File: config.mk
export PLATFORM = asap7
export DESIGN_NAME = relogio_core_param
export DESIGN_NICKNAME = d
export VERILOG_FILES = /design/src/rtl/relogio_pkg.sv /design/src/rtl/relogio_core_param_prescaler.sv /design/src/rtl/relogio_core_param.sv
export SDC_FILE = /design/constraint.sdc
export NUM_CORES = 1
export LEC_CHECK = 0
export BUFFER_PORTS_ARGS = -buffer_cell BUFx2_ASAP7_75t_R
export CAP_MARGIN = 20
export CORE_AREA = 1 1 12.3 12.5
export CORNER = BC
export DETAILED_ROUTE_END_ITERATION = 12
export DIE_AREA = 0 0 13.3 13.5
export PLACE_DENSITY = 0.89
export SYNTH_ARGS = -nofsm -noshare
export SYNTH_HDL_FRONTEND = slang
export SYNTH_SLANG_ARGS = --single-unit
File: constraint.sdc
# times in ps, capacitances in fF
create_clock -name clk_100MHz -period 580 [get_ports clk_100MHz]
set_input_delay 58 -clock clk_100MHz [delete_from_list [all_inputs] [get_ports clk_100MHz]]
set_output_delay 58 -clock clk_100MHz [all_outputs]
set_load 3 [all_outputs]
File: src/rtl/relogio_pkg.sv
// Shared types, field limits and arithmetic helpers for the relogio timekeeping core.
package relogio_pkg;

    typedef enum logic [2:0] {
        MODE_RUN    = 3'd0,
        MODE_SET_H  = 3'd1,
        MODE_SET_M  = 3'd2,
        MODE_SET_S  = 3'd3,
        MODE_SET_AH = 3'd4,
        MODE_SET_AM = 3'd5
    } mode_e;

    localparam logic [5:0] MAX_SEC  = 6'd59;
    localparam logic [5:0] MAX_MIN  = 6'd59;
    localparam logic [5:0] MAX_HOUR = 6'd23;
    localparam logic [5:0] NOON     = 6'd12;

    function automatic logic [5:0] wrap_inc(input logic [5:0] val, input logic [5:0] max);
        return (val >= max) ? 6'd0 : val + 6'd1;
    endfunction

    function automatic logic [5:0] wrap_dec(input logic [5:0] val, input logic [5:0] max);
        return (val == 6'd0) ? max : val - 6'd1;
    endfunction

    function automatic logic [5:0] to_12h(input logic [5:0] hour);
        if (hour == 6'd0)
            return NOON;
        else if (hour > NOON)
            return hour - NOON;
        else
            return hour;
    endfunction

endpackage

File: src/rtl/relogio_core_param_prescaler.sv
// 1 Hz tick and half-second blink generator; while held the main count sits at 0
// and a separate half-period counter keeps the blink running.
module relogio_prescaler #(
    parameter int CLK_HZ = 100_000_000
) (
    input  logic clk_100MHz,
    input  logic rstn,
    input  logic hold,
    output logic tick,
    output logic blink
);
    localparam int CNT_W = (CLK_HZ > 2) ? $clog2(CLK_HZ) : 1;
    localparam logic [CNT_W-1:0] LAST = CNT_W'(CLK_HZ - 1);
    localparam logic [CNT_W-1:0] HALF = CNT_W'(CLK_HZ / 2 - 1);
    localparam logic [CNT_W-1:0] ONE  = CNT_W'(1);

    logic [CNT_W-1:0] cnt_q, cnt_d;
    logic [CNT_W-1:0] hcnt_q, hcnt_d;
    logic             blink_q, blink_d;

    always_comb begin
        cnt_d   = cnt_q;
        hcnt_d  = hcnt_q;
        blink_d = blink_q;
        if (hold) begin
            cnt_d = '0;
            if (hcnt_q == HALF) begin
                hcnt_d  = '0;
                blink_d = ~blink_q;
            end else begin
                hcnt_d = hcnt_q + ONE;
            end
        end else begin
            hcnt_d = '0;
            cnt_d  = (cnt_q == LAST) ? '0 : cnt_q + ONE;
            if (cnt_q == HALF || cnt_q == LAST)
                blink_d = ~blink_q;
        end
    end

    always_ff @(posedge clk_100MHz or negedge rstn) begin
        if (!rstn) begin
            cnt_q   <= '0;
            hcnt_q  <= '0;
            blink_q <= 1'b0;
        end else begin
            cnt_q   <= cnt_d;
            hcnt_q  <= hcnt_d;
            blink_q <= blink_d;
        end
    end

    assign tick  = ~hold & (cnt_q == LAST);
    assign blink = blink_q;

endmodule

File: src/rtl/relogio_core_param.sv
// hh:mm:ss timekeeping core with adjust-mode FSM, 12h/24h display and blink.
// Define RELOGIO_ALARM_EN to build the alarm registers, SET_AH/SET_AM and alarm_ring.
module relogio_core_param
    import relogio_pkg::*;
#(
    parameter int CLK_HZ    = 100_000_000,
    parameter int RING_SECS = 30
) (
    input  logic       clk_100MHz,
    input  logic       rstn,
    input  logic       btn_mode,
    input  logic       btn_inc,
    input  logic       btn_dec,
    input  logic       fmt_12h,
    input  logic       alarm_on,
    output logic [5:0] segundos,
    output logic [5:0] minutos,
    output logic [5:0] horas,
    output logic       pm,
    output logic [2:0] modo_ajuste,
    output logic       blink,
    output logic       alarm_ring
);
`ifdef RELOGIO_ALARM_EN
    localparam mode_e LAST_MODE = MODE_SET_AM;
    localparam int    RC_W      = $clog2(RING_SECS + 1);
    localparam logic [RC_W-1:0] RING_LAST = RC_W'(RING_SECS - 1);
`else
    localparam mode_e LAST_MODE = MODE_SET_S;
`endif

    mode_e      mode_q, mode_d;
    logic [5:0] sec_q, sec_d, min_q, min_d, hour_q, hour_d;
    logic       tick, blink_raw, hold, consumed;
    logic [5:0] min_show, hour_show;
    logic [5:0] seg_out_q, min_out_q, hour_out_q;
    logic [2:0] mode_out_q;
    logic       pm_out_q, blink_out_q;

    assign hold = (mode_q != MODE_RUN);

    relogio_prescaler #(.CLK_HZ(CLK_HZ)) u_prescaler (
        .clk_100MHz (clk_100MHz),
        .rstn       (rstn),
        .hold       (hold),
        .tick       (tick),
        .blink      (blink_raw)
    );

`ifdef RELOGIO_ALARM_EN
    logic [5:0]      al_h_q, al_h_d, al_m_q, al_m_d;
    logic            ring_q, ring_d, ring_out_q;
    logic [RC_W-1:0] ring_cnt_q, ring_cnt_d;
`endif

    always_comb begin
        mode_d   = mode_q;
        sec_d    = sec_q;
        min_d    = min_q;
        hour_d   = hour_q;
        consumed = 1'b0;
`ifdef RELOGIO_ALARM_EN
        al_h_d     = al_h_q;
        al_m_d     = al_m_q;
        ring_d     = ring_q;
        ring_cnt_d = ring_cnt_q;
        // Any pulse that arrives while ringing only silences the alarm.
        consumed   = ring_q & (btn_mode | btn_inc | btn_dec);
`endif
        if (tick) begin
            sec_d = wrap_inc(sec_q, MAX_SEC);
            if (sec_q == MAX_SEC) begin
                min_d = wrap_inc(min_q, MAX_MIN);
                if (min_q == MAX_MIN)
                    hour_d = wrap_inc(hour_q, MAX_HOUR);
            end
        end
        if (!consumed) begin
            if (btn_mode) begin
                mode_d = (mode_q == LAST_MODE) ? MODE_RUN : mode_e'(mode_q + 3'd1);
            end else if (btn_inc ^ btn_dec) begin
                case (mode_q)
                    MODE_SET_H:  hour_d = btn_inc ? wrap_inc(hour_q, MAX_HOUR) : wrap_dec(hour_q, MAX_HOUR);
                    MODE_SET_M:  min_d  = btn_inc ? wrap_inc(min_q, MAX_MIN)   : wrap_dec(min_q, MAX_MIN);
                    MODE_SET_S:  sec_d  = btn_inc ? wrap_inc(sec_q, MAX_SEC)   : wrap_dec(sec_q, MAX_SEC);
`ifdef RELOGIO_ALARM_EN
                    MODE_SET_AH: al_h_d = btn_inc ? wrap_inc(al_h_q, MAX_HOUR) : wrap_dec(al_h_q, MAX_HOUR);
                    MODE_SET_AM: al_m_d = btn_inc ? wrap_inc(al_m_q, MAX_MIN)  : wrap_dec(al_m_q, MAX_MIN);
`endif
                    default: ;
                endcase
            end
        end
`ifdef RELOGIO_ALARM_EN
        if (ring_q) begin
            if (!alarm_on || consumed) begin
                ring_d = 1'b0;
            end else if (tick) begin
                if (ring_cnt_q == RING_LAST)
                    ring_d = 1'b0;
                else
                    ring_cnt_d = ring_cnt_q + RC_W'(1);
            end
        end else if (tick && alarm_on && sec_d == 6'd0 && min_d == al_m_q && hour_d == al_h_q) begin
            ring_d     = 1'b1;
            ring_cnt_d = '0;
        end
`endif
    end

`ifdef RELOGIO_ALARM_EN
    assign min_show  = (mode_q == MODE_SET_AM) ? al_m_q : min_q;
    assign hour_show = (mode_q == MODE_SET_AH) ? al_h_q : hour_q;

    always_ff @(posedge clk_100MHz or negedge rstn) begin
        if (!rstn) begin
            al_h_q     <= '0;
            al_m_q     <= '0;
            ring_q     <= 1'b0;
            ring_cnt_q <= '0;
            ring_out_q <= 1'b0;
        end else begin
            al_h_q     <= al_h_d;
            al_m_q     <= al_m_d;
            ring_q     <= ring_d;
            ring_cnt_q <= ring_cnt_d;
            ring_out_q <= ring_q;
        end
    end

    assign alarm_ring = ring_out_q;
`else
    logic unused_cfg;
    assign unused_cfg = alarm_on & (RING_SECS > 0);
    assign min_show   = min_q;
    assign hour_show  = hour_q;
    assign alarm_ring = 1'b0;
`endif

    always_ff @(posedge clk_100MHz or negedge rstn) begin
        if (!rstn) begin
            mode_q      <= MODE_RUN;
            sec_q       <= '0;
            min_q       <= '0;
            hour_q      <= '0;
            seg_out_q   <= '0;
            min_out_q   <= '0;
            hour_out_q  <= '0;
            pm_out_q    <= 1'b0;
            mode_out_q  <= '0;
            blink_out_q <= 1'b0;
        end else begin
            mode_q      <= mode_d;
            sec_q       <= sec_d;
            min_q       <= min_d;
            hour_q      <= hour_d;
            seg_out_q   <= sec_q;
            min_out_q   <= min_show;
            hour_out_q  <= fmt_12h ? to_12h(hour_show) : hour_show;
            pm_out_q    <= (hour_q >= NOON);
            mode_out_q  <= mode_q;
            blink_out_q <= hold & blink_raw;
        end
    end

    assign segundos    = seg_out_q;
    assign minutos     = min_out_q;
    assign horas       = hour_out_q;
    assign pm          = pm_out_q;
    assign modo_ajuste = mode_out_q;
    assign blink       = blink_out_q;

endmodule

==> results of run 1 <==
-- final cells by class --
cell class | count | area [sq um] | share of cell area (%)
multi-input combinational | 376 | 38.9 | 43.3
sequential | 99 | 37.5 | 41.8
tie | 100 | 4.37 | 4.88
inverter | 59 | 2.58 | 2.88
tap | 84 | 2.45 | 2.73
timing repair buffer | 29 | 2.13 | 2.37
clock buffer | 13 | 1.53 | 1.71
clock inverter | 3 | 0.233 | 0.260
-- cells by family (layout without fill, tap and decap cells) --
| kind of cell | count (synthesis) | in the layout | synth area share [%] |
|---|---|---|---|
| AND/OR/NAND/NOR | 244 | 244 | 27.7 |
| AO/OA/AOI/OAI | 113 | 113 | 16.1 |
| flip-flops | 99 | 99 | 45.8 |
| buffers and inverters | 93 | 104 | 6.64 |
| XOR/XNOR | 18 | 18 | 3.52 |
| other | 2 | 100 | 0.107 |
| adder cells (fa/ha/maj) | 1 | 1 | 0.160 |
-- metal layers --
| layer | GRT usage, % | up-vias | wire length, um |
|---|---|---|---|
| M3 | 20.3 | 335 | 730 |
| M7 | 0 | - | 0 |
| M6 | 0 | 0 | 0 |
| M2 | 20.4 | 3070 | 454 |
| M4 | 2.89 | 32 | 125 |
| M5 | 1.97 | 0 | 27 |
| M1 | - | 2091 | - |
-- final timing paths --
check | from | slack [ps] | depth (start not counted) | endpoint
setup reg to reg | u_prescaler.hcnt_q[0]$_DFF_PN0_ | 290 | 5 | u_prescaler.hcnt_q[17]$_DFF_PN0_
hold reg to reg | u_prescaler.blink$_DFFE_PN0P_ | 43 | 1 | blink$_DFF_PN0_
hold / removal | rstn | 26 | 1 | blink$_DFF_PN0_
setup / recovery | u_prescaler.hcnt_q[0]$_DFF_PN0_ | 290 | 5 | u_prescaler.hcnt_q[17]$_DFF_PN0_
max in group asynchronous | rstn | 438 | 2 | u_prescaler.cnt_q[9]$_DFF_PN0_
min in group clk_100MHz | btn_mode | 30 | 2 | mode_q[0]$_DFFE_PN0P_
-- state kept, by name, summed over array words and instances (netlist names) --
| register | count |
|---|---|
| u_prescaler.hcnt_q | 27 |
| hour_q | 6 |
| u_prescaler.cnt_q | 27 |
| modo_ajuste | 3 |
| minutos | 6 |
| segundos | 6 |
| min_q | 6 |
| horas | 6 |
| blink | 1 |
| mode_q | 3 |
| u_prescaler.blink | 1 |
| sec_q | 6 |
| pm | 1 |
-- placed cells by master, fill, tap and decap left out, types with 19 or more instances in the layout --
cell | synthesis | layout
INVx1_ASAP7_75t_R | 59 | 59
BUFx2_ASAP7_75t_R | 28 | 30
OR3x1_ASAP7_75t_R | 43 | 43
OAI21x1_ASAP7_75t_R | 27 | 27
DFFASRHQNx1_ASAP7_75t_R | 99 | 99
OR2x2_ASAP7_75t_R | 19 | 19
OR4x1_ASAP7_75t_R | 27 | 27
TIEHIx1_ASAP7_75t_R | 1 | 99
AND3x1_ASAP7_75t_R | 46 | 46
AND2x2_ASAP7_75t_R | 27 | 27
NAND2x1_ASAP7_75t_R | 43 | 43
AO21x1_ASAP7_75t_R | 24 | 24
-- report_power, final --
group          total [mW]  internal (mW)  switching, mW
clock network       0.151         0.0676         0.0837
registers           0.347          0.271         0.0756
logic               0.351          0.170          0.181
total               0.849          0.509          0.340
-- metrics by stage --
step	power (mW)	cells	hold WS, ps	util (%)
final	0.849	763	25.6	70.4
after detailed placement	0.702	747	43.5	69.0
after global placement	0.693	747	42.0	69.0
after CTS	0.849	763	28.5	70.4
after floorplan	0.658	668	40.4	-
after global routing	0.877	763	25.0	70.4
==> summary.md, run 1 <==
| Metric | Value |
|---|---|
| Async S/R FF share, synth | `100%` |
| Sequential-to-total area share from yosys stat | `45.8%` |
| Final count of negative-setup-slack endpoints | `0` |
| Critical Path End Type | `register` |
| Setup slack of the critical path after layout | `290 ps` |
| DRT antenna net count | `0` |
| IO buf count | `28` |
| Initial DRT Pass Iterations | `4` |
| FILL cells | `646` |
| Crit-path slowest cell | `OR4x1_ASAP7_75t_R` |
| Cell occurring most often along the worst timing path | `OR4x1_ASAP7_75t_R` |
| Clock transition at the registers of the reported paths | `21 ps` |
| Vias per inst | `7.25` |
| Start-to-end type of the worst setup path | `register to register` |
| Most used DFF post-synth | `DFFASRHQNx1_ASAP7_75t_R` |
| Row cnt | `42` |
| Global-route wire length before repair | `2240 um` |
| Die Area | `180 sq um` |
| Number of max-cap violations | `0` |
| Number of distinct library cell variants in the gate-level netlist after synthesis | `38` |
| Share of the synthesized area in the top cell type | `45.8%` |
| Relative max-transition margin | `55.1%` |
| Arrival time worst endpoint | `328 ps` |
| Starting utilization of the core area | `64.3%` |
| Area after detailed placement | `87.9 sq um` |
| Clock network latency to the later pin of the worst-skew pair | `50 ps` |
| Critical Path RT | `619 ps` |
| Total count of max-transition violations in the final report | `0` |
| Number of top-level pins | `31` |
| Setup repair after global routing missed its margin | `false` |
| Chip height | `13.5 um` |
| Ordered list of cells on the worst path | `OR5x1, OR4x1, OR4x1, XOR2x2, AND2x2` |
| Total of cells resized after clock tree synthesis | `0` |
| Max Fclk | `3450 MHz` |
| Kind of cell with the highest combined delay on the critical path | `simple AND/OR/NAND/NOR gates` |
| CP Launch Type | `register` |
| Clk root buf | `BUFx4_ASAP7_75t_R` |
| Final-stage net count | `681` |
| Time the worst path needs with I/O delays and setup | `290 ps` |
| Most frequent cell after synthesis | `DFFASRHQNx1_ASAP7_75t_R` |
| Combined area of all synthesized cells | `81.9 sq um` |
| Cts hold-fix bufs | `0` |
| Top post-synthesis cells by count | `DFFASRHQNx1_ASAP7_75t_R, INVx1_ASAP7_75t_R, AND3x1_ASAP7_75t_R` |
| Result of the run | `finished clean` |
| Cts bufs inserted | `9` |
| Area of the core region | `127 sq um` |
| Overall track demand over capacity in global routing | `9.33%` |
| Class of the tightest hold or removal check | `input pin to async pin` |
| Number of vias after detailed routing | `5528` |
| Power Density | `9460 nW/um^2` |
| Setup Slack @ Placement | `293 ps` |
| Count of final hold-check violations | `0` |
| Average routed wire per standard cell | `1.75 um` |
| Cells after synthesis | `570` |
| Total leakage power | `40.7 nW` |
| Post-CTS repair timing setup buffer count | `0` |
| Last weighted congestion value of the routability-driven placer | `0.532` |
| Clock Tree Buf Depth | `2` |
| Layout Area Growth over Synthesis | `9.49%` |
| Buf+Inv Stages, Crit Path | `0` |
| Post-synthesis area per instance | `0.144 sq um` |
| Post-synthesis register bit count | `99` |
| IR Drop Worst-Case VDD | `4550 uV` |
| Synth top area cells | `DFFASRHQNx1_ASAP7_75t_R, AND3x1_ASAP7_75t_R, NAND2x1_ASAP7_75t_R` |
| Final period util | `50.0%` |
| Initial detailed-routing violation count | `123` |
| Largest net degree at the start of global routing | `64` |
| Overall routed net length | `1340 um` |
| Biggest area consumer among synthesized cells | `DFFASRHQNx1_ASAP7_75t_R` |
| Highest net fanout along the worst path | `15` |
| Number of remaining DRC errors | `0` |
| Leftover overflow at the end of global routing | `0` |
| TritonCTS clock tree | `done` |
| H-tree levels | `3` |
| Transition time at the pin with the least slew margin | `144 ps` |
| HPWL Detailed | `969 um` |
| ANT cells | `0` |
| Horizontal die dimension | `13.3 um` |
| Yosys synthesis warning count | `1` |
| Setup Skew | `4.23 ps` |
| Total negative slack for setup checks | `0 ps` |
| CTS Sinks | `99` |
| Number of global-route vias before repair | `5083` |
| Delay of the slowest critical-path stage | `68 ps` |
| Layout cell share with drive strength beyond 1 | `21.4%` |
| Post-route standard cell area excluding fillers | `89.7 sq um` |
Power figures use the tool's default switching activity.
==> run 2: changes to the inputs <==
- ABC_AREA: unset -> 1
- CORE_AREA: 1 1 12.3 12.5 -> 1 1 13.7 13.9
- DIE_AREA: 0 0 13.3 13.5 -> 0 0 14.7 14.9
- PLACE_DENSITY: 0.89 -> 0.81
- clock period: 580 -> 240 ps (I/O delays scaled with it)
==> summary.md, run 2 <==
| Metric | Value |
|---|---|
| DRT antenna net count | `0 (unchanged)` |
| Buf+Inv Stages, Crit Path | `1 (was 0)` |
| ANT cells | `0 (unchanged)` |
| Post-synthesis register bit count | `99 (unchanged)` |
| Number of max-cap violations | `0 (unchanged)` |
| Async S/R FF share, synth | `100% (unchanged)` |
| Cts bufs inserted | `9 (unchanged)` |
| IO buf count | `28 (unchanged)` |
| Vias per inst | `6.40 (was 7.25)` |
| Area of the core region | `160 sq um (was 127 sq um)` |
| Layout cell share with drive strength beyond 1 | `18.9% (was 21.4%)` |
| Delay of the slowest critical-path stage | `52 ps (was 68 ps)` |
| Setup repair after global routing missed its margin | `false (unchanged)` |
| Overall track demand over capacity in global routing | `8.31% (was 9.33%)` |
| Total negative slack for setup checks | `0 ps (unchanged)` |
| Most common cell after layout, fill and taps aside | `INVx1_ASAP7_75t_R` |
| Initial DRT Pass Iterations | `4 (unchanged)` |
| Number of vias after detailed routing | `5850 (was 5528)` |
| Row cnt | `47 (was 42)` |
| Last weighted congestion value of the routability-driven placer | `0.544 (was 0.532)` |
| Combined area of all synthesized cells | `87.8 sq um (was 81.9 sq um)` |
| Clk root buf | `BUFx4_ASAP7_75t_R (unchanged)` |
| Relative max-transition margin | `76.0% (was 55.1%)` |
| Power Density | `23200 nW/um^2 (was 9460 nW/um^2)` |
| Setup Skew | `4.45 ps (was 4.23 ps)` |
| Launching element of the worst setup path | `u_prescaler.cnt_q[20]$_DFF_PN0_ (was u_prescaler.hcnt_q[0]$_DFF_PN0_)` |
| Number of global-route vias before repair | `5446 (was 5083)` |
| Kind of cell with the highest combined delay on the critical path | `simple AND/OR/NAND/NOR gates (unchanged)` |
| Horizontal die dimension | `14.7 um (was 13.3 um)` |
| Critical Path RT | `286 ps (was 619 ps)` |
| Transition time at the pin with the least slew margin | `76.9 ps (was 144 ps)` |
| Leading registers by flop count | `u_prescaler.cnt_q: 27 flops, u_prescaler.hcnt_q: 27 flops (unchanged)` |
| Final period util | `94.5% (was 50.0%)` |
| Combinational family with the most area after synthesis | `simple AND/OR/NAND/NOR gates (unchanged)` |
| CP Launch Type | `register (unchanged)` |
| Area taken by multi-input logic gates | `43.8 sq um (was 38.9 sq um)` |
| Critical Path End Type | `register (unchanged)` |
| M4 Wirelength | `111 um (was 125 um)` |
| Total leakage power | `47.6 nW (was 40.7 nW)` |
| Most used DFF post-synth | `DFFASRHQNx1_ASAP7_75t_R (unchanged)` |
| Cells after synthesis | `668 (was 570)` |
| Starting utilization of the core area | `54.8% (was 64.3%)` |
| Crit-path slowest cell | `DFFASRHQNx1_ASAP7_75t_R (was OR4x1_ASAP7_75t_R)` |
| Combined flip-flop and latch cell area | `37.5 sq um (unchanged)` |
| Result of the run | `finished with violations (was finished clean)` |
| Chip height | `14.9 um (was 13.5 um)` |
| Most frequent cell after synthesis | `INVx1_ASAP7_75t_R (was DFFASRHQNx1_ASAP7_75t_R)` |
| Sequential-to-total area share from yosys stat | `42.7% (was 45.8%)` |
| Total count of max-transition violations in the final report | `0 (unchanged)` |
| Start-to-end type of the worst setup path | `register to register (unchanged)` |
| Violated checks | `hold timing` |
| Cell occurring most often along the worst timing path | `NOR2x1_ASAP7_75t_R (was OR4x1_ASAP7_75t_R)` |
| Wire length the detailed router placed on M2 | `529 um (was 454 um)` |
| Layout Area Growth over Synthesis | `13.5% (was 9.49%)` |
| FF-to-FF Start | `u_prescaler.cnt_q[20]$_DFF_PN0_ (was u_prescaler.hcnt_q[0]$_DFF_PN0_)` |
| Overall routed net length | `1420 um (was 1340 um)` |
| Clock Tree Buf Depth | `2 (unchanged)` |
| Commonest cells after routing, fill and taps aside | `INVx1_ASAP7_75t_R, DFFASRHQNx1_ASAP7_75t_R, TIEHIx1_ASAP7_75t_R (was DFFASRHQNx1_ASAP7_75t_R, TIEHIx1_ASAP7_75t_R, INVx1_ASAP7_75t_R)` |
| Time the worst path needs with I/O delays and setup | `227 ps (was 290 ps)` |
| Clock transition at the registers of the reported paths | `20 ps (was 21 ps)` |
| Number of distinct library cell variants in the gate-level netlist after synthesis | `32 (was 38)` |
| Count of final hold-check violations | `1 (was 0)` |
| IR Drop Worst-Case VDD | `7300 uV (was 4550 uV)` |
| Share of the synthesized area in compound gates (AO/OA/AOI/OAI) | `14.8% (was 16.1%)` |
| TritonCTS clock tree | `done (unchanged)` |
| HPWL Detailed | `1100 um (was 969 um)` |
| Routed wl M3 | `753 um (was 730 um)` |
| Final count of negative-setup-slack endpoints | `0 (unchanged)` |
| Arrival time worst endpoint | `272 ps (was 328 ps)` |
| Number of remaining DRC errors | `0 (unchanged)` |
| Biggest area consumer among synthesized cells | `DFFASRHQNx1_ASAP7_75t_R (unchanged)` |
| Class of the tightest hold or removal check | `input pin to async pin (unchanged)` |
| Global-route wire length before repair | `2420 um (was 2240 um)` |
| Fraction of the mapped netlist area in simple logic gates | `33.4% (was 27.7%)` |
| Largest net degree at the start of global routing | `40 (was 64)` |
| Highest net fanout along the worst path | `5 (was 15)` |
| Leftover overflow at the end of global routing | `0 (unchanged)` |
| Ordered list of cells on the worst path | `NOR2x1, NAND2x2, NOR2x1, NAND2x1, NOR3x1, NAND3x1, INVx1, OAI21x1, NOR2x1 (was OR5x1, OR4x1, OR4x1, XOR2x2, AND2x2)` |
| Average routed wire per standard cell | `1.55 um (was 1.75 um)` |
| FILL cells | `816 (was 646)` |
| Number of top-level pins | `31 (unchanged)` |
| Initial detailed-routing violation count | `92 (was 123)` |
| Clock network latency to the later pin of the worst-skew pair | `50 ps (about the same)` |
| Post-synthesis area per instance | `0.131 sq um (was 0.144 sq um)` |
| Post-synthesis share of cell area spent on xor and xnor gates | `1.64% (was 3.52%)` |
| Final-stage net count | `823 (was 681)` |
| Max Fclk | `4410 MHz (was 3450 MHz)` |
| Yosys synthesis warning count | `1 (unchanged)` |
| Top post-synthesis cells by count | `INVx1_ASAP7_75t_R, DFFASRHQNx1_ASAP7_75t_R, NOR2x1_ASAP7_75t_R (was DFFASRHQNx1_ASAP7_75t_R, INVx1_ASAP7_75t_R, AND3x1_ASAP7_75t_R)` |
| Synth top area cells | `DFFASRHQNx1_ASAP7_75t_R, NOR2x1_ASAP7_75t_R, NAND2x1_ASAP7_75t_R (was DFFASRHQNx1_ASAP7_75t_R, AND3x1_ASAP7_75t_R, NAND2x1_ASAP7_75t_R)` |
| Share of the synthesized area in the top cell type | `42.7% (was 45.8%)` |
| CTS Sinks | `99 (unchanged)` |
| Adder and majority cell fraction of the synthesized area | `0% (was 0.160%)` |
| Hold WS | `-0.958 ps (was 25.6 ps)` |
| H-tree levels | `3 (unchanged)` |
| Die Area | `219 sq um (was 180 sq um)` |
run 2: cell count changes in the layout (fill, tap and decap cells not counted), moves of 12 or more:
cell                 before  now
NOR2x1_ASAP7_75t_R       12   89
INVx1_ASAP7_75t_R        59  116
OR3x1_ASAP7_75t_R        43    2
NAND2x1_ASAP7_75t_R      43   71
AOI21x1_ASAP7_75t_R      11   34
OR4x1_ASAP7_75t_R        27    7
BUFx3_ASAP7_75t_R         1   18
OA211x2_ASAP7_75t_R      18    2
OA21x2_ASAP7_75t_R       10   25
OR2x2_ASAP7_75t_R        19    4
NAND3x1_ASAP7_75t_R       5   18
OR5x1_ASAP7_75t_R        12    0
run 2: worst reg2reg max path, delay by kind of cell, from the launching register on:
| family | cells | stage delay (ps) |
|---|---|---|
| simple gates | 7 | 143 |
| flops | 1 | 52 |
| buf+inv | 1 | 17 |
| compound gates | 1 | 13 |
run 2: final cells by class:
| type | count | area share [%] |
|---|---|---|
| clock buffers | 14 | 1.65 |
| inverters | 120 | 5.38 |
| multi-input cells | 434 | 44.0 |
| clock inverters | 1 | 0.0731 |
| tie cells | 100 | 4.39 |
| well taps | 94 | 2.75 |
| flip-flops and latches | 99 | 37.7 |
| repair buffers | 52 | 4.14 |
run 2: stage by stage:
stage	power, mW	util (%)	cells	setup slack [ps]	instance area, sq um
2_1_floorplan	1.74	-	766	19.0	92.1
3_3_place_gp	1.93	60.7	891	13.7	97.3
3_5_place_dp	1.94	60.7	891	8.94	97.3
4_1_cts	2.30	62.0	911	6.99	99.4
5_1_grt	2.39	62.2	914	2.27	99.7
6_report	2.31	62.2	914	13.3	99.7
run 2: cell families (layout without fill, tap and decap cells):
logic type | count (synthesis) | after routing
simple gates | 304 | 304
buf+inv | 133 | 187
compound gates | 121 | 121
flops | 99 | 99
xor+xnor | 9 | 9
other cells | 2 | 100
run 2: final timing paths:
check                                                 end  slack (ps)  cells after the start
hold / removal                        hour_q[3]$_DFF_PN0_          -1                      3
hold reg to reg                        horas[2]$_DFF_PN0_          41                      1
max in group asynchronous  u_prescaler.cnt_q[2]$_DFF_PN0_         210                      3
setup / recovery                      hour_q[1]$_DFF_PN0_          13                      9
setup reg to reg                      hour_q[1]$_DFF_PN0_          13                      9
min in group clk_100MHz             mode_q[0]$_DFFE_PN0P_           7                      3
run 2: repair_timing:
action	in CTS	in global routing
hold buffers	5	0
setup endpoints to repair	0	1
resized for setup	0	0
setup buffers	0	3
hold endpoints to repair	14	0
run 2: power breakdown:
| group | internal, mW | switching, mW |
|---|---|---|
| Combinational | 0.477 | 0.680 |
| Clock | 0.168 | 0.196 |
| Sequential | 0.676 | 0.110 |
run 2: routing by layer:
metal  GRT usage (%)  part of all wire (%)
M5              1.93                   1.8
M7                 0                     0
M6                 0                     0
M4              2.15                   7.8
M3              17.3                    53
M2              19.1                    37
==> run 3: changes to the inputs <==
- CORE_AREA: 1 1 13.7 13.9 -> 2 2 14.7 14.9
- DIE_AREA: 0 0 14.7 14.9 -> 0 0 16.7 16.9
==> summary.md, run 3 (synthesis gave the netlist of run 2 again) <==
| Metric | Value |
|---|---|
| Overall track demand over capacity in global routing | `6.50% (was 8.31%)` |
| H-tree levels | `3 (unchanged)` |
| Layout Area Growth over Synthesis | `14.1% (was 13.5%)` |
| Clock transition at the registers of the reported paths | `23 ps (was 20 ps)` |
| CTS Sinks | `99 (unchanged)` |
| Average routed wire per standard cell | `1.62 um (was 1.55 um)` |
| Number of top-level pins | `31 (unchanged)` |
| Total leakage power | `48.5 nW (was 47.6 nW)` |
| Final-stage net count | `826 (was 823)` |
| Layout cell share with drive strength beyond 1 | `19.3% (was 18.9%)` |
| Number of global-route vias before repair | `5574 (was 5446)` |
| Critical Path End Type | `register (unchanged)` |
| Arrival time worst endpoint | `277 ps (was 272 ps)` |
| Area taken by multi-input logic gates | `43.8 sq um (unchanged)` |
| M4 Wirelength | `107 um (was 111 um)` |
| Time the worst path needs with I/O delays and setup | `232 ps (was 227 ps)` |
| Number of remaining DRC errors | `0 (unchanged)` |
| Max Fclk | `4320 MHz (was 4410 MHz)` |
| Total count of max-transition violations in the final report | `0 (unchanged)` |
| Critical Path RT | `285 ps (was 286 ps)` |
| DRT antenna net count | `0 (unchanged)` |
| Power Density | `23300 nW/um^2 (was 23200 nW/um^2)` |
| Commonest cells after routing, fill and taps aside | `INVx1_ASAP7_75t_R, DFFASRHQNx1_ASAP7_75t_R, TIEHIx1_ASAP7_75t_R (unchanged)` |
| Overall routed net length | `1490 um (was 1420 um)` |
| Final count of negative-setup-slack endpoints | `0 (unchanged)` |
| CP Launch Type | `register (unchanged)` |
| Leftover overflow at the end of global routing | `0 (unchanged)` |
| Number of max-cap violations | `0 (unchanged)` |
| Clock network latency to the later pin of the worst-skew pair | `51 ps (was 50 ps)` |
| Relative max-transition margin | `27.9% (was 76.0%)` |
| Fraction of power consumed by the clock network | `17.2% (was 15.8%)` |
| Vias per inst | `6.36 (was 6.40)` |
| FILL cells | `856 (was 816)` |
| Total negative slack for setup checks | `0 ps (unchanged)` |
| Starting utilization of the core area | `54.8% (unchanged)` |
| Count of final hold-check violations | `0 (was 1)` |
| Class of the tightest hold or removal check | `input pin to async pin (unchanged)` |
| Combined flip-flop and latch cell area | `37.5 sq um (unchanged)` |
| Setup repair after global routing missed its margin | `false (unchanged)` |
| TritonCTS clock tree | `done (unchanged)` |
| Routed wl M3 | `802 um (was 753 um)` |
| Row cnt | `47 (unchanged)` |
| IR Drop Worst-Case VDD | `6970 uV (was 7300 uV)` |
| Highest net fanout along the worst path | `5 (unchanged)` |
| Hold WS | `2.95 ps (was -0.958 ps)` |
| Initial DRT Pass Iterations | `4 (unchanged)` |
| Area of the core region | `160 sq um (unchanged)` |
| Setup Skew | `4.53 ps (was 4.45 ps)` |
| HPWL Detailed | `1130 um (was 1100 um)` |
| Clk root buf | `BUFx4_ASAP7_75t_R (unchanged)` |
| Initial detailed-routing violation count | `170 (was 92)` |
| Power share of the sequential group | `34.0% (was 34.1%)` |
| Largest net degree at the start of global routing | `100 (was 40)` |
| Last weighted congestion value of the routability-driven placer | `0.564 (was 0.544)` |
| Chip height | `16.9 um (was 14.9 um)` |
| Cts bufs inserted | `9 (unchanged)` |
| Total of cells resized after clock tree synthesis | `0 (unchanged)` |
| Transition time at the pin with the least slew margin | `231 ps (was 76.9 ps)` |
| Power share of the combinational group | `48.8% (was 50.1%)` |
| Clock Tree Buf Depth | `2 (unchanged)` |
| Start-to-end type of the worst setup path | `register to register (unchanged)` |
| Number of vias after detailed routing | `5840 (was 5850)` |
| Wire length the detailed router placed on M2 | `548 um (was 529 um)` |
| Cell internal pwr | `1.33 mW (was 1.32 mW)` |
| IO buf count | `28 (unchanged)` |
| Switching share of total power | `42.8% (was 42.7%)` |
| Global-route wire length before repair | `2500 um (was 2420 um)` |
| Horizontal die dimension | `16.7 um (was 14.7 um)` |
| Leading registers by flop count | `u_prescaler.cnt_q: 27 flops, u_prescaler.hcnt_q: 27 flops (unchanged)` |
| Net Switching | `0.999 mW (was 0.986 mW)` |
| Final period util | `96.6% (was 94.5%)` |
| Result of the run | `finished clean (was finished with violations)` |
| ANT cells | `0 (unchanged)` |
| Most common cell after layout, fill and taps aside | `INVx1_ASAP7_75t_R (unchanged)` |
| Die Area | `282 sq um (was 219 sq um)` |
==> run 3: cell types whose count changed in the layout (fill, tap and decap cells not counted) <==
cell / change
INVx4_ASAP7_75t_R: +2
INVx3_ASAP7_75t_R: -1
BUFx3_ASAP7_75t_R: +3
BUFx12_ASAP7_75t_R: +1
BUFx2_ASAP7_75t_R: -1
==> run 3: critical path, cell delays in order (launching register included) <==
cell	delay, ps
DFFASRHQNx1_ASAP7_75t_R	51
NOR2x1_ASAP7_75t_R	20
NAND2x2_ASAP7_75t_R	19
NOR2x1_ASAP7_75t_R	21
NAND2x1_ASAP7_75t_R	18
NOR3x1_ASAP7_75t_R	20
NAND3x1_ASAP7_75t_R	35
INVx1_ASAP7_75t_R	18
OAI21x1_ASAP7_75t_R	13
NOR2x1_ASAP7_75t_R	8
==> run 3: metal layers <==
| layer | part of all wire (%) | vias to the layer above | global-route usage [%] |
|---|---|---|---|
| M6 | 0 | 0 | 0 |
| M7 | 0 | - | 0 |
| M5 | 1.8 | 0 | 1.55 |
| M2 | 37 | 3206 | 14.0 |
| M4 | 7.2 | 33 | 1.64 |
| M3 | 54 | 291 | 14.2 |
| M1 | - | 2310 | - |
==> run 3: stage by stage <==
step,cells,instance area [sq um],power [mW],worst slack (ps),utilization (%)
2_1_floorplan,766,92.1,1.74,19.0,-
3_3_place_gp,889,97.1,1.93,15.7,60.6
3_5_place_dp,889,97.1,1.95,10.8,60.6
4_1_cts,909,99.4,2.34,4.35,62.0
5_1_grt,918,100,2.42,1.57,62.5
6_report,918,100,2.33,8.26,62.5
==> run 3: path summary, 6_finish.rpt <==
| check | startpoint | to | slack [ps] | cells after the start |
|---|---|---|---|---|
| setup / recovery | u_prescaler.cnt_q[21]$_DFF_PN0_ | hour_q[1]$_DFF_PN0_ | 8 | 9 |
| hold / removal | rstn | pm$_DFF_PN0_ | 3 | 4 |
| setup reg to reg | u_prescaler.cnt_q[21]$_DFF_PN0_ | hour_q[1]$_DFF_PN0_ | 8 | 9 |
| hold reg to reg | u_prescaler.cnt_q[23]$_DFF_PN0_ | u_prescaler.cnt_q[23]$_DFF_PN0_ | 41 | 1 |
| max in group asynchronous | rstn | min_q[4]$_DFF_PN0_ | 157 | 4 |
| min in group clk_100MHz | btn_mode | mode_q[0]$_DFFE_PN0P_ | 7 | 3 |
==> run 3: timing repair <==
action / CTS / global route
setup buffers: 0 / 8
endpoints found under the hold margin: 13 / 5
setup endpoints to repair: 0 / 6
hold buffers: 4 / 1
==> run 3: power by group through the flow <==
stage	combinational, mW	clock (mW)	sequential, mW
final	1.14	0.400	0.793
after global routing	1.19	0.422	0.802
after CTS	1.14	0.405	0.794
after detailed placement	1.14	0	0.810
after global placement	1.12	0	0.804
after floorplan	0.943	0	0.800
==> run 3: layout make-up <==
class | instances | area share, %
tie | 100 | 4.37
multi-input combinational | 434 | 43.7
clock buffer | 14 | 1.80
timing repair buffer | 55 | 4.38
tap | 94 | 2.74
sequential | 99 | 37.5
clock inverter | 2 | 0.175
inverter | 120 | 5.36
